===== src/rtl/air_traffic_controller.sv =====
// Registered runway/gate arbiter: classifies requests, runs weather/fuel hold countdowns, and grants runway and gate.
// Optional gate occupancy tracking is enabled by defining ATC_GATE_TRACK_EN.
module air_traffic_controller #(
    parameter int unsigned WX_DELAY   = 12,
    parameter int unsigned FUEL_DELAY = 15,
    parameter int unsigned TICK_DIV   = 1
) (
    input  logic       clk,
    input  logic       rst,
    input  logic       weather,
    input  logic       speed,
    input  logic       range,
    input  logic       altitude,
    input  logic [1:0] fuel,
    input  logic       emergency,
    input  logic       takeoff_signal,
    input  logic [2:0] gate_number,
    output logic [1:0] allocated_runway,
    output logic [2:0] allocated_gate,
    output logic       timer_active,
    output logic [3:0] timer_value,
    output logic       alloc_valid
);

    localparam int unsigned PW = (TICK_DIV > 1) ? $clog2(TICK_DIV) : 1;

    typedef enum logic [1:0] {
        IDLE,
        COUNT,
        GRANT
    } state_t;

    state_t      state, state_d;
    logic [PW-1:0] prescale, prescale_d;
    logic [7:0]  snap, snap_d;
    logic [1:0]  runway_d;
    logic [2:0]  gate_d;
    logic        active_d, valid_d;
    logic [3:0]  timer_d;

    logic        is_emerg, is_wx, is_xfuel, is_normal, tick;
    logic [1:0]  class_runway;
    logic [7:0]  req_snap;
    logic        gate_ok;
    logic [2:0]  grant_gate;
    logic        grant_req, grant_emerg;
    logic [1:0]  grant_runway;

    assign is_emerg     = emergency | (~takeoff_signal & (fuel == 2'b00));
    assign is_wx        = ~weather;
    assign is_xfuel     = ~takeoff_signal & (fuel == 2'b11);
    assign is_normal    = takeoff_signal | (speed & range & altitude);
    assign class_runway = takeoff_signal ? (gate_number[2] ? 2'd2 : 2'd3) : 2'd1;
    assign req_snap     = {takeoff_signal, gate_number, fuel, weather, emergency};
    assign tick         = (prescale == PW'(TICK_DIV - 1));

`ifdef ATC_GATE_TRACK_EN
    logic [7:0] occupancy, occupancy_d;
    logic [2:0] free_gate;
    logic       free_found;

    always_comb begin
        free_gate  = '0;
        free_found = 1'b0;
        for (int unsigned i = 0; i < 8; i++) begin
            if (!occupancy[i] && !free_found) begin
                free_gate  = 3'(i);
                free_found = 1'b1;
            end
        end
    end

    // A full field blocks ordinary landings; emergencies still get gate 7.
    assign gate_ok    = takeoff_signal | free_found;
    assign grant_gate = takeoff_signal ? gate_number : (free_found ? free_gate : 3'd7);
`else
    assign gate_ok    = 1'b1;
    assign grant_gate = gate_number;
`endif

    always_comb begin
        state_d      = state;
        prescale_d   = prescale;
        snap_d       = snap;
        runway_d     = allocated_runway;
        gate_d       = allocated_gate;
        active_d     = timer_active;
        valid_d      = alloc_valid;
        timer_d      = timer_value;
        grant_req    = 1'b0;
        grant_emerg  = 1'b0;
        grant_runway = class_runway;
`ifdef ATC_GATE_TRACK_EN
        occupancy_d  = occupancy;
`endif

        unique case (state)
            IDLE: begin
                valid_d = 1'b0;
                if (is_emerg) begin
                    grant_req    = 1'b1;
                    grant_emerg  = 1'b1;
                    grant_runway = 2'd0;
                end else if (is_wx || is_xfuel) begin
                    state_d    = COUNT;
                    timer_d    = is_wx ? 4'(WX_DELAY) : 4'(FUEL_DELAY);
                    active_d   = 1'b1;
                    prescale_d = '0;
                end else if (is_normal) begin
                    grant_req = 1'b1;
                end
            end
            COUNT: begin
                if (is_emerg) begin
                    grant_req    = 1'b1;
                    grant_emerg  = 1'b1;
                    grant_runway = 2'd0;
                end else begin
                    prescale_d = tick ? '0 : prescale + 1'b1;
                    if (tick) begin
                        if (timer_value == 4'd1) grant_req = 1'b1;
                        else                     timer_d   = timer_value - 4'd1;
                    end
                end
            end
            GRANT: begin
                if (req_snap != snap) begin
                    if (is_emerg) begin
                        grant_req    = 1'b1;
                        grant_emerg  = 1'b1;
                        grant_runway = 2'd0;
                    end else begin
                        state_d = IDLE;
                        valid_d = 1'b0;
                    end
                end
            end
            default: state_d = IDLE;
        endcase

        // All grant paths converge here; a refused landing falls back to IDLE with the timer cleared.
        if (grant_req) begin
            timer_d    = '0;
            active_d   = 1'b0;
            prescale_d = '0;
            if (grant_emerg || gate_ok) begin
                state_d  = GRANT;
                valid_d  = 1'b1;
                runway_d = grant_runway;
                gate_d   = grant_gate;
                snap_d   = req_snap;
`ifdef ATC_GATE_TRACK_EN
                if (takeoff_signal)  occupancy_d[gate_number] = 1'b0;
                else if (free_found) occupancy_d[free_gate]   = 1'b1;
`endif
            end else begin
                state_d = IDLE;
                valid_d = 1'b0;
            end
        end
    end

    always_ff @(posedge clk) begin
        if (rst) begin
            state            <= IDLE;
            prescale         <= '0;
            snap             <= '0;
            allocated_runway <= '0;
            allocated_gate   <= '0;
            timer_active     <= 1'b0;
            timer_value      <= '0;
            alloc_valid      <= 1'b0;
`ifdef ATC_GATE_TRACK_EN
            occupancy        <= '0;
`endif
        end else begin
            state            <= state_d;
            prescale         <= prescale_d;
            snap             <= snap_d;
            allocated_runway <= runway_d;
            allocated_gate   <= gate_d;
            timer_active     <= active_d;
            timer_value      <= timer_d;
            alloc_valid      <= valid_d;
`ifdef ATC_GATE_TRACK_EN
            occupancy        <= occupancy_d;
`endif
        end
    end

endmodule


===== config.mk =====
export PLATFORM = asap7
export DESIGN_NAME = air_traffic_controller
export DESIGN_NICKNAME = d
export VERILOG_FILES = /design/src/rtl/air_traffic_controller.sv
export SDC_FILE = /design/constraint.sdc
export NUM_CORES = 1
export LEC_CHECK = 0
export BUFFER_PORTS_ARGS = -buffer_cell BUFx2_ASAP7_75t_R
export CAP_MARGIN = 15
export CELL_PAD_IN_SITES_DETAIL_PLACEMENT = 1
export CELL_PAD_IN_SITES_GLOBAL_PLACEMENT = 2
export CORE_ASPECT_RATIO = 1.2
export CORE_MARGIN = 1
export CORE_UTILIZATION = 38
export CORNER = BC
export CTS_BUF_LIST = BUFx8_ASAP7_75t_R
export DETAILED_ROUTE_END_ITERATION = 10
export PLACE_DENSITY_LB_ADDON = 0.1
export SYNTH_ARGS = -nofsm -noshare
export SYNTH_HDL_FRONTEND = slang
export SYNTH_SLANG_ARGS = --single-unit

===== constraint.sdc =====
# times in ps, capacitances in fF
create_clock -name clk -period 280 [get_ports clk]
set_input_delay 84 -clock clk [delete_from_list [all_inputs] [get_ports clk]]
set_output_delay 84 -clock clk [all_outputs]
set_load 2 [all_outputs]

Word level (Yosys, flattened, before mapping)
Index checks and enable logic that the tools add are counted.
{"block": "word_totals", "n_memories": 0, "latchBits": 0, "romBits": 0, "mem_bits_rw": 0, "output_inout_bits": 11, "elab_cells": 87, "inputBits": 13, "register_bits": 22}
{"block": "op_classes", "eq_ne": 17, "reduce_logical": 13, "mul": 0, "shift": 0, "n_lt_le_gt_ge": 0, "n_div": 0, "addsub": 2, "bitwise_logic": 10, "muxes": 36}
{"operator": "4-bit 2-to-1 mux", "count": 5}
{"operator": "2-bit 2-to-1 mux", "count": 9}
{"operator": "1-bit 2-to-1 mux", "count": 16}
{"operator": "2-bit != test (second input constant)", "count": 8}
{"operator": "3-bit != test (second input constant)", "count": 4}
{"operator": "5-bit AND reduction", "count": 2}
{"operator": "8-bit != test", "count": 1}
{"operator": "4-bit case mux with 2 select lines", "count": 1}
{"operator": "2-bit case mux with 3 select lines", "count": 1}
{"operator": "3-bit AND reduction", "count": 2}
{"operator": "6-bit AND reduction", "count": 1}
{"operator": "1-bit bitwise AND", "count": 4}
{"operator": "2-bit equality test (second input constant)", "count": 2}
{"operator": "4-bit by 1-bit equality test with 1-bit output (second input constant)", "count": 1}
{"operator": "2-bit zero test", "count": 2}
{"operator": "1-bit NOT", "count": 4}
{"operator": "1-bit case mux with 2 select lines", "count": 2}
{"operator": "2-bit case mux with 2 select lines", "count": 1}
{"operator": "4-bit AND reduction", "count": 1}
{"operator": "2-bit OR reduction", "count": 2}
{"operator": "4-bit by 1-bit subtractor with 4-bit output (second input constant)", "count": 1}
{"operator": "1-bit case mux with 3 select lines", "count": 1}
{"operator": "3-bit nonzero test", "count": 1}
{"operator": "2-bit by 1-bit equality test with 1-bit output (second input constant)", "count": 1}
{"operator": "other kinds (4)", "count": 5}

Logic depth before layout (Yosys ltp)
Gate-level depths: netlist of the first run.
{"block": "depth", "ltp_word": 9, "mapped_depth": 8, "mapped_depth_nobuf": 5}

Least setup slack after synthesis of the first run
No wires, ideal clock.
{"block": "synth_path", "kind": "input-to-reg", "from": "in takeoff_signal", "to": "reg state[0]", "setup_ps": 15.4, "path_stages": 8, "arrival_ps": 249.5, "required_time_ps": 264.6, "slack_ps": 15.1, "path_buffers": 3, "cell_sequence": "BUFx6f > XNOR2x1 > OR4x1 > OA211x2 > BUFx6f > AOI21x1 > BUFx6f > AND4x2"}
{"block": "synth_between", "elab_chain_len": 7, "word_cells_on_any_way": 20, "cone_classes": "eq/ne (5); mux (7); bitwise (5); reduce/logical (3)"}
{"element": "from (decl)", "line_no": "16", "source": "input logic takeoff_signal,"}
{"element": "1-bit NOT", "line_no": "49, 51"}
{"element": "1-bit bitwise AND, on equally long branches", "line_no": "49, 51"}
{"element": "1-bit bitwise OR / 1-bit logical OR (equally long branches)", "line_no": "49, 104"}
{"element": "1-bit 2-to-1 mux, on equally long branches"}
{"element": "1-bit 2-to-1 mux, on equally long branches", "line_no": "127, 100"}
{"element": "1-bit case mux with 3 select lines", "line_no": "97", "source": "unique case (state)"}
{"element": "2-bit OR reduction (no source line)"}
{"element": "to (signal assigned)", "line_no": "177", "source": "state <= state_d;"}
{"element": "to (decl)", "line_no": "33", "source": "state_t state, state_d;"}
Parallel ways exist; a longest one is shown, timed or not.
A chain may end at the register's enable or synchronous reset.

Final worst setup path of the first run
{"block": "layout_path", "from": "in takeoff_signal", "to": "reg timer_value[0]"}
{"block": "layout_between", "elab_chain_len": 7, "word_cells_on_any_way": 19, "cone_classes": "eq/ne (4); mux (7); bitwise (5); reduce/logical (3)"}
{"element": "1-bit NOT", "line_no": "49, 51"}
{"element": "1-bit bitwise AND, on equally long branches", "line_no": "49, 51"}
{"element": "1-bit bitwise OR / 1-bit logical OR (equally long branches)", "line_no": "49, 104"}
{"element": "1-bit 2-to-1 mux, on equally long branches"}
{"element": "1-bit 2-to-1 mux, on equally long branches", "line_no": "127, 100"}
{"element": "1-bit case mux with 3 select lines", "line_no": "97"}
{"element": "2-bit OR reduction (no source line)"}
{"element": "to (signal assigned)", "line_no": "183", "source": "timer_value <= timer_d;"}
{"element": "to (decl)", "line_no": "21", "source": "output logic [3:0] timer_value,"}
Parallel ways exist; a longest one is shown, timed or not.

==> impl_metrics.yaml, run 1 <==
setup_path:
  required_ps: 306
  path_class: "in -> reg"
  crit_path_end_kind: "flip-flop"
  cpPeakStageDelay_ps: 35
  worstRegToRegCells: 6
  crit_chain: "BUFx2 -> BUFx3 -> OR2x4 -> AO221x1 -> AOI21x1 -> BUFx6f -> AND4x2"
  critPathMaxFanout: 10
  slowest_stage: "AO221x1"
  critPathLaunchType: "primary input"
  arrival_ps: 253
synthesis:
  seq_area_frac_synth_pct: 29.75
  ys_types: 32
  synth_async_sr_flop_share_pct: 0
  ys_ff_latch: 18
  syn_avg_cell_area_sq_um: 0.1347
  netlist_area_sq_um: 17.64
  syn_inst: 131
  yosys_warnings: 1
  syn_nets: 144
  ys_dominant_reg_cell: "DFFHQNx1"
clock_tree:
  cts_max_level: 1
  clkSinkCount: 18
  clk_pin_slew_ps: 11
  cts_setup_buffers: 0
  root_buffer: "BUFx8"
  clockBufferDepth: 2
  clock_latency_ps: 34
  cts_resized: 0
  cts_tree: "built"
  cts_buffers: 3
  hold_buffers: 0
floorplanning:
  initial_core_util_pct: 39.31
  chipWidth_um: 8.219
  core_area_sq_um: 44.88
  die_h_um: 9.463
  row_count: 27
  die_area_sq_um: 77.78
  io_pins: 24
run:
  drv_cap: 0
detailed_routing:
  dr.pass1.iters: 2
  drtIter0Drc: 25
  num_vias: 1222
  antenna_left: 0
  routedWlPerCell_um: 1.705
  routed_via_density: 5.903
  routed_wl_um: 353
  drc_errors: 0
timing:
  grt_setup_unrepaired: "false"
  drv_slew: 0
  worst_clock_skew_ps: 1.335
  fin_setup_tns_ps: 0
  max_freq_mhz: 4405
  relSlewSlack_pct: 78.28
  fin_hold_ws_ps: 47.05
  finalCritPeriodShare_pct: 81.08
  hold_viol_final: 0
  worstMarginPinSlew_ps: 69.51
  setup_viol: 0
  min_period_ps: 227.0
place:
  place.port_buffers: 23
  dp_hpwl_um: 281.8
  placed_area_sq_um: 20.22
  gp_congestion: 0.5012
cells_and_area:
  multi_input_comb_area_sq_um: 10.09
  regArea_sq_um: 5.249
  final_area_sq_um: 20.92
  layout-drive-gt1-share_pct: 49.02
  n_antenna_cell: 0
  syn_to_final_growth_pct: 18.59
  fill_cells: 309
  nets: 167
outcome:
  status: "complete, no violations"
global_routing:
  grt_pass1_vias: 1256
  grt_max_degree: 17
  grt_usage_pct: 6.000
  grt_pass1_wl_um: 576
  overflow: 0
power:
  ir_worst_vdd_uv: 2713
  power_density_nw_per_um2: 14730
  p_leak_nw: 12.12
min_path:
  min_path_cells: 2
  hold_path.class: "reg -> reg"
## power by group
part | switching (mW) | internal (mW)
sequential | 0.00912 | 0.110
clock | 0.0330 | 0.0645
combinational | 0.0406 | 0.0507
total | 0.0827 | 0.225
## layout make-up
class | instances | area share [%]
multi-input cells | 79 | 48.22
flip-flops and latches | 18 | 25.09
repair buffers | 30 | 11.22
well taps | 54 | 7.526
inverters | 22 | 4.599
clock buffers | 4 | 3.345
## critical path: cells and delay by family
family	cells	cell delay, ps
simple gates	2	47
compound gates	2	60
buf+inv	3	58
## state kept, by name, summed over array words and instances, names as in the netlist
name	cells
snap	6
timer_active	1
alloc_valid	1
state	2
allocated_runway	2
timer_value	4
allocated_gate	2
## cells by family (layout without fill, tap and decap cells)
| logic type | count (synthesis) | count (layout) | synth area share [%] |
|---|---|---|---|
| AO/OA/AOI/OAI | 36 | 36 | 29.50 |
| XOR/XNOR | 10 | 10 | 9.339 |
| AND/OR/NAND/NOR | 33 | 33 | 18.35 |
| buffers and inverters | 34 | 56 | 13.06 |
| flip-flops | 18 | 18 | 29.75 |
## per-stage QoR
stage               util, %  setup WS [ps]  power (mW)  cells
floorplan                 -          15.13      0.2001    131
global placement      45.06          15.21      0.2133    203
detailed placement    45.06          12.42      0.2140    203
CTS                   46.62          53.64      0.3094    207
global route          46.62          48.84      0.3167    207
finish                46.62          52.98      0.3081    207
## routing by layer
layer  global-route usage, %  vias to the layer above  wire [um]
M7                         0                        -          0
M6                         0                        0          0
M5                     2.074                        0          8
M4                     2.088                       12         29
M3                     12.26                       54        170
M2                     12.72                      665        144
M1                         -                      491          -
## synth_stat cells (4+ instances only)
library cell / number / area share (%)
INVx1: 22 / 5.5
XNOR2x2: 7 / 6.4
NAND2x1: 4 / 2.0
BUFx2: 5 / 2.1
BUFx6f: 6 / 5.0
OA211x2: 13 / 8.6
DFFHQNx1: 18 / 30
AND3x1: 7 / 3.5
NOR2x1: 5 / 2.5
AO211x2: 7 / 9.3
## path summary, 6_finish.rpt
check                   endpoint            from  slack (ps)
setup / recovery  timer_value[0]  takeoff_signal          53
hold / removal       alloc_valid     alloc_valid          47
setup reg to reg  timer_value[0]        state[0]          64
hold reg to reg      alloc_valid     alloc_valid          47
## cells in the final DEF, fill, tap and decap left out, types with 4 or more instances in the layout
| cell | netlist | routed |
|---|---|---|
| BUFx8 | 0 | 4 |
| OA211x2 | 13 | 13 |
| INVx1 | 22 | 22 |
| BUFx2 | 5 | 23 |
| AO211x2 | 7 | 7 |
| DFFHQNx1 | 18 | 18 |
| AND3x1 | 7 | 7 |
| NAND2x1 | 4 | 4 |
| BUFx3 | 0 | 6 |
| NOR2x1 | 5 | 5 |
| XNOR2x2 | 7 | 7 |
No activity file was read; power rests on OpenSTA's default activity.
==> inputs of run 2 (changes only) <==
--- a/config.mk
+++ b/config.mk
@@ -5,13 +5,14 @@
 export SDC_FILE = /design/constraint.sdc
 export NUM_CORES = 1
 export LEC_CHECK = 0
+export ABC_AREA = 1
 export BUFFER_PORTS_ARGS = -buffer_cell BUFx2_ASAP7_75t_R
 export CAP_MARGIN = 15
 export CELL_PAD_IN_SITES_DETAIL_PLACEMENT = 1
 export CELL_PAD_IN_SITES_GLOBAL_PLACEMENT = 2
 export CORE_ASPECT_RATIO = 1.2
 export CORE_MARGIN = 1
-export CORE_UTILIZATION = 38
+export CORE_UTILIZATION = 34
 export CORNER = BC
 export CTS_BUF_LIST = BUFx8_ASAP7_75t_R
 export DETAILED_ROUTE_END_ITERATION = 10
==> constraint.sdc (replaced) <==
# times in ps, capacitances in fF
create_clock -name clk -period 205 [get_ports clk]
set_input_delay 61.5 -clock clk [delete_from_list [all_inputs] [get_ports clk]]
set_output_delay 61.5 -clock clk [all_outputs]
set_load 2 [all_outputs]
==> impl_metrics.yaml, run 2 <==
outcome:
  status: "complete, no violations"
synthesis:
  syn_nets: 180
  seq_area_frac_synth_pct: 25.51
  syn_avg_cell_area_sq_um: 0.1232
  ys_types: 22
  synth-compound-area-share_pct: 20.06
  syn_inst: 167
  synth_common_cells: "INVx1 (24), NAND2x1 (23), DFFHQNx1 (18), NOR2x1 (17)"
  yosys_warnings: 1
  synth_adder_area_share_pct: 0
  synth_async_sr_flop_share_pct: 0
  yosys-top-cells-area: "DFFHQNx1 (26%), NAND2x1 (9.8%), AOI21x1 (9.1%), OAI21x1 (9.1%), NOR2x1 (7.2%)"
  synth_xor_area_share_pct: 10.28
  netlist_area_sq_um: 20.57
  yosysMostFrequentCell: "INVx1"
  synth_top_cell_by_area: "DFFHQNx1"
  ys_ff_latch: 18
  synth_comb_area_leader: "simple AND/OR/NAND/NOR gates"
  synth-simple-area-share_pct: 32.18
  ys_dominant_reg_cell: "DFFHQNx1"
  synth.top_cell.area_share_pct: 25.51
power:
  combPwrFrac_pct: 36.0
  p_clk_share_pct: 29.1
  total_power_mw: 0.4581
  ir_worst_vdd_uv: 3545
  p_switching_mw: 0.1490
  power_density_nw_per_um2: 17980
  swShare_pct: 32.52
  internal_power_mw: 0.3091
  seqPwrFrac_pct: 34.8
  p_leak_nw: 15.38
place:
  place.port_buffers: 23
  dp_hpwl_um: 346.2
  post-place-ws_ps: -12.96
  dp_cells: 263
  gp_congestion: 0.4998
clock_tree:
  cts_buffers: 3
  clockBufferDepth: 2
  cts_max_level: 1
  hold_buffers: 0
  root_buffer: "BUFx8"
  cts_setup_buffers: 0
  clock_latency_ps: 34
  clkSinkCount: 18
  cts_resized: 0
  clk_pin_slew_ps: 11
  cts_tree: "built"
timing:
  finalCritPeriodShare_pct: 90.59
  grt_setup_unrepaired: "false"
  relSlewSlack_pct: 83.61
  drv_slew: 0
  max_freq_mhz: 5385
  worst_clock_skew_ps: 1.519
  setup_ws_ps: 19.30
  setup_viol: 0
  hold_viol_final: 0
  fin_setup_tns_ps: 0
  min_period_ps: 185.7
  worstMarginPinSlew_ps: 52.45
floorplanning:
  initial_core_util_pct: 34.74
  io_pins: 24
  die_h_um: 10.52
  row_count: 31
  die_area_sq_um: 95.73
  core_area_sq_um: 59.21
  chipWidth_um: 9.100
cells_and_area:
  mostFrequentLayoutCells: "INVx1 (24), NAND2x1 (23), BUFx2 (23)"
  final_cells: 267
  largest_register: "snap"
  reg_top3: "snap: 6 flops, timer_value: 4 flops"
  syn_to_final_growth_pct: 23.89
  n_antenna_cell: 0
  layout-drive-gt1-share_pct: 38.54
  fill_cells: 422
  final_common_cell: "INVx1"
  largest_reg_flops: 6
  nets: 219
  post-route-util_pct: 43.04
min_path:
  hold_path.class: "reg -> reg"
setup_path:
  arrival_ps: 213
  path_class: "reg -> reg"
  critPathLaunchType: "flip-flop"
  required_ps: 232
  critPathMaxFanout: 7
  crit_path_end_kind: "flip-flop"
run:
  drv_cap: 0
detailed_routing:
  maxUsedRoutingLayer: "M5"
  wl_m3_um: 220
  m2Wirelength_um: 129
  drc_errors: 0
  dr.pass1.iters: 2
  routedWlPerCell_um: 1.442
  antenna_left: 0
  routed_via_density: 5.011
  routed_wl_um: 385
  wl_m4_um: 15
  drtIter0Drc: 10
  num_vias: 1338
global_routing:
  overflow: 0
  grt_usage_pct: 5.642
  grt_max_degree: 11
  grt_pass1_vias: 1531
  grt_pass1_wl_um: 661
## run 2: layout make-up
type	count	area [sq um]	area share, %
clock buffer	4	0.6998	2.746
inverter	30	1.473	5.778
multi-input combinational	111	12.86	50.46
sequential	18	5.249	20.59
tap	62	1.808	7.094
timing repair buffer	42	3.397	13.33
## run 2: worst paths after layout
check | cells after the start | slack [ps] | to | startpoint
setup / recovery | 9 | 19 | allocated_runway[1] | state[1]
hold / removal | 1 | 37 | timer_active | timer_active
setup reg to reg | 9 | 19 | allocated_runway[1] | state[1]
hold reg to reg | 1 | 37 | timer_active | timer_active
## run 2: cell families (layout without fill, tap and decap cells)
kind of cell / count (synthesis) / in the layout
simple gates: 62 / 62
buf+inv: 38 / 76
flops: 18 / 18
compound gates: 36 / 36
xor+xnor: 13 / 13
## run 2: through the flow
step | instance area (sq um) | hold slack, ps
detailed placement | 24.79 | 36.73
CTS | 25.49 | 37.03
finish | 25.49 | 36.77
global placement | 24.79 | 36.48
floorplan | 20.57 | 35.39
global route | 25.49 | 38.08
## run 2: metal layers
layer | vias to the layer above | GRT usage [%]
M1 | 580 | -
M7 | - | 0
M3 | 31 | 13.05
M2 | 708 | 9.940
M4 | 19 | 1.926
M5 | 0 | 2.126
M6 | 0 | 0
## run 2: worst max-delay path: stages, from the launching register on
cell      delay, ps
DFFHQNx1         57
NOR2x1           18
INVx2            12
NOR2x1           14
INVx1            11
AOI21x1          10
NOR2x2           14
BUFx6f           18
NAND3x1          12
NAND2x2           8
## run 2: power by group through the flow
stage	clock network [mW]	logic (mW)	registers, mW
floorplan	0	0.138	0.161
global placement	0	0.166	0.163
detailed placement	0	0.167	0.164
CTS	0.137	0.168	0.160
global route	0.140	0.174	0.161
finish	0.134	0.165	0.160
==> inputs of run 3 (changes only) <==
--- a/config.mk
+++ b/config.mk
@@ -5,14 +5,13 @@
 export SDC_FILE = /design/constraint.sdc
 export NUM_CORES = 1
 export LEC_CHECK = 0
-export ABC_AREA = 1
 export BUFFER_PORTS_ARGS = -buffer_cell BUFx2_ASAP7_75t_R
 export CAP_MARGIN = 15
 export CELL_PAD_IN_SITES_DETAIL_PLACEMENT = 1
 export CELL_PAD_IN_SITES_GLOBAL_PLACEMENT = 2
 export CORE_ASPECT_RATIO = 1.2
 export CORE_MARGIN = 1
-export CORE_UTILIZATION = 34
+export CORE_UTILIZATION = 30
 export CORNER = BC
 export CTS_BUF_LIST = BUFx8_ASAP7_75t_R
 export DETAILED_ROUTE_END_ITERATION = 10
==> constraint.sdc (replaced) <==
# times in ps, capacitances in fF
create_clock -name clk -period 210 [get_ports clk]
set_input_delay 63 -clock clk [delete_from_list [all_inputs] [get_ports clk]]
set_output_delay 63 -clock clk [all_outputs]
set_load 2 [all_outputs]
==> impl_metrics.yaml, run 3 (same netlist as run 1, synthesis figures left out) <==
outcome:
  status: "complete, no violations"
clock_tree:
  cts_tree: "built"
  cts_buffers: 3
  cts_setup_buffers: 0
  root_buffer: "BUFx8"
  clockBufferDepth: 2
  clock_latency_ps: 34
  clkSinkCount: 18
  cts_max_level: 1
  cts_resized: 0
  clk_pin_slew_ps: 12
  hold_buffers: 0
cells_and_area:
  reg_top3: "snap: 6 flops, timer_value: 4 flops"
  largest_register: "snap"
  layout-drive-gt1-share_pct: 52.44
  post-route-util_pct: 39.41
  n_antenna_cell: 0
  mostFrequentLayoutCells: "BUFx2 (23), INVx1 (22), DFFHQNx1 (18)"
  final_common_cell: "BUFx2"
  largest_reg_flops: 6
  fill_cells: 373
  syn_to_final_growth_pct: 26.03
  nets: 178
detailed_routing:
  m2Wirelength_um: 153
  maxUsedRoutingLayer: "M5"
  num_vias: 1256
  drc_errors: 0
  routed_via_density: 5.607
  dr.pass1.iters: 3
  antenna_left: 0
  routed_wl_um: 372
  drtIter0Drc: 29
  routedWlPerCell_um: 1.661
  wl_m3_um: 180
  wl_m4_um: 24
floorplanning:
  die_h_um: 10.40
  chipWidth_um: 9
  initial_core_util_pct: 31.27
  row_count: 30
  core_area_sq_um: 56.42
  die_area_sq_um: 93.60
  io_pins: 24
timing:
  worst_clock_skew_ps: 1.723
  finalCritPeriodShare_pct: 93.84
  worstMarginPinSlew_ps: 67.79
  fin_hold_ws_ps: 41.46
  hold_viol_final: 0
  drv_slew: 0
  grt_setup_unrepaired: "false"
  relSlewSlack_pct: 78.82
  min_period_ps: 197.1
  setup_viol: 0
  setup_ws_ps: 12.94
  max_freq_mhz: 5074
min_path:
  hold_path.class: "in -> reg"
global_routing:
  grt_usage_pct: 5.124
  grt_max_degree: 17
  overflow: 0
  grt_pass1_wl_um: 601
  grt_pass1_vias: 1326
place:
  dp_hpwl_um: 300.5
  place.port_buffers: 23
  post-place-ws_ps: -24.99
  gp_congestion: 0.5070
setup_path:
  required_ps: 236
  path_class: "reg -> reg"
  crit_path_end_kind: "flip-flop"
  critPathMaxFanout: 9
  critPathLaunchType: "flip-flop"
  arrival_ps: 223
power:
  power_density_nw_per_um2: 18990
  ir_worst_vdd_uv: 4345
  total_power_mw: 0.4222
  p_leak_nw: 13.31
run:
  drv_cap: 0
-- run 3: changes by cell type in the layout (fill, tap and decap cells not counted), sizes merged, moves of 4 or more --
cell / before / now
XNOR2: 2 / 10
AND3: 3 / 7
XOR2: 11 / 0
OA211: 0 / 13
NOR2: 24 / 5
AND4: 0 / 5
NAND2: 29 / 4
OAI21: 16 / 0
OR4: 0 / 4
AO211: 0 / 7
NAND3: 5 / 0
AOI21: 16 / 3
INV: 30 / 22
-- run 3: worst max-delay path, cell delays in order (launching register included) --
cell	delay, ps
DFFHQNx1	42
XNOR2x2	27
OR4x1	31
OA211x2	29
AOI21x1	17
BUFx6f	17
AND4x2	24
-- run 3: worst paths after layout --
path	depth (start not counted)	slack, ps	start	end
worst max-delay path	6	13	snap[0]	timer_value[0]
worst max register to register	6	13	snap[0]	timer_value[0]
worst min-delay path	2	41	rst	alloc_valid
worst min register to register	2	46	alloc_valid	alloc_valid
-- run 3: layer usage --
| metal | up-vias | track usage (%) |
|---|---|---|
| M1 | 514 | - |
| M2 | 686 | 11.19 |
| M3 | 42 | 10.24 |
| M4 | 14 | 1.622 |
| M5 | 0 | 1.930 |
| M6 | 0 | 0 |
| M7 | - | 0 |
-- run 3: cell type report --
type | count | area [sq um] | share of cell area [%]
inverters | 22 | 0.9623 | 4.328
clock buffers | 4 | 0.6998 | 3.148
multi-input cells | 79 | 10.09 | 45.38
well taps | 60 | 1.750 | 7.869
flip-flops and latches | 18 | 5.249 | 23.61
repair buffers | 41 | 3.485 | 15.67
-- run 3: report_power, final --
part	total, mW	switching [mW]	leakage (nW)	internal (mW)
clock network	0.132	0.0459	0.609	0.0860
registers	0.158	0.0107	2.91	0.147
logic	0.133	0.0574	9.79	0.0751
-- run 3: through the flow --
stage          cells  cell area [sq um]  TNS (ps)
2_1_floorplan    131              17.88    -226.6
3_3_place_gp     220              21.53    -335.1
3_5_place_dp     220              21.53    -349.4
4_1_cts          224              22.23         0
5_1_grt          224              22.23         0
6_report         224              22.23         0
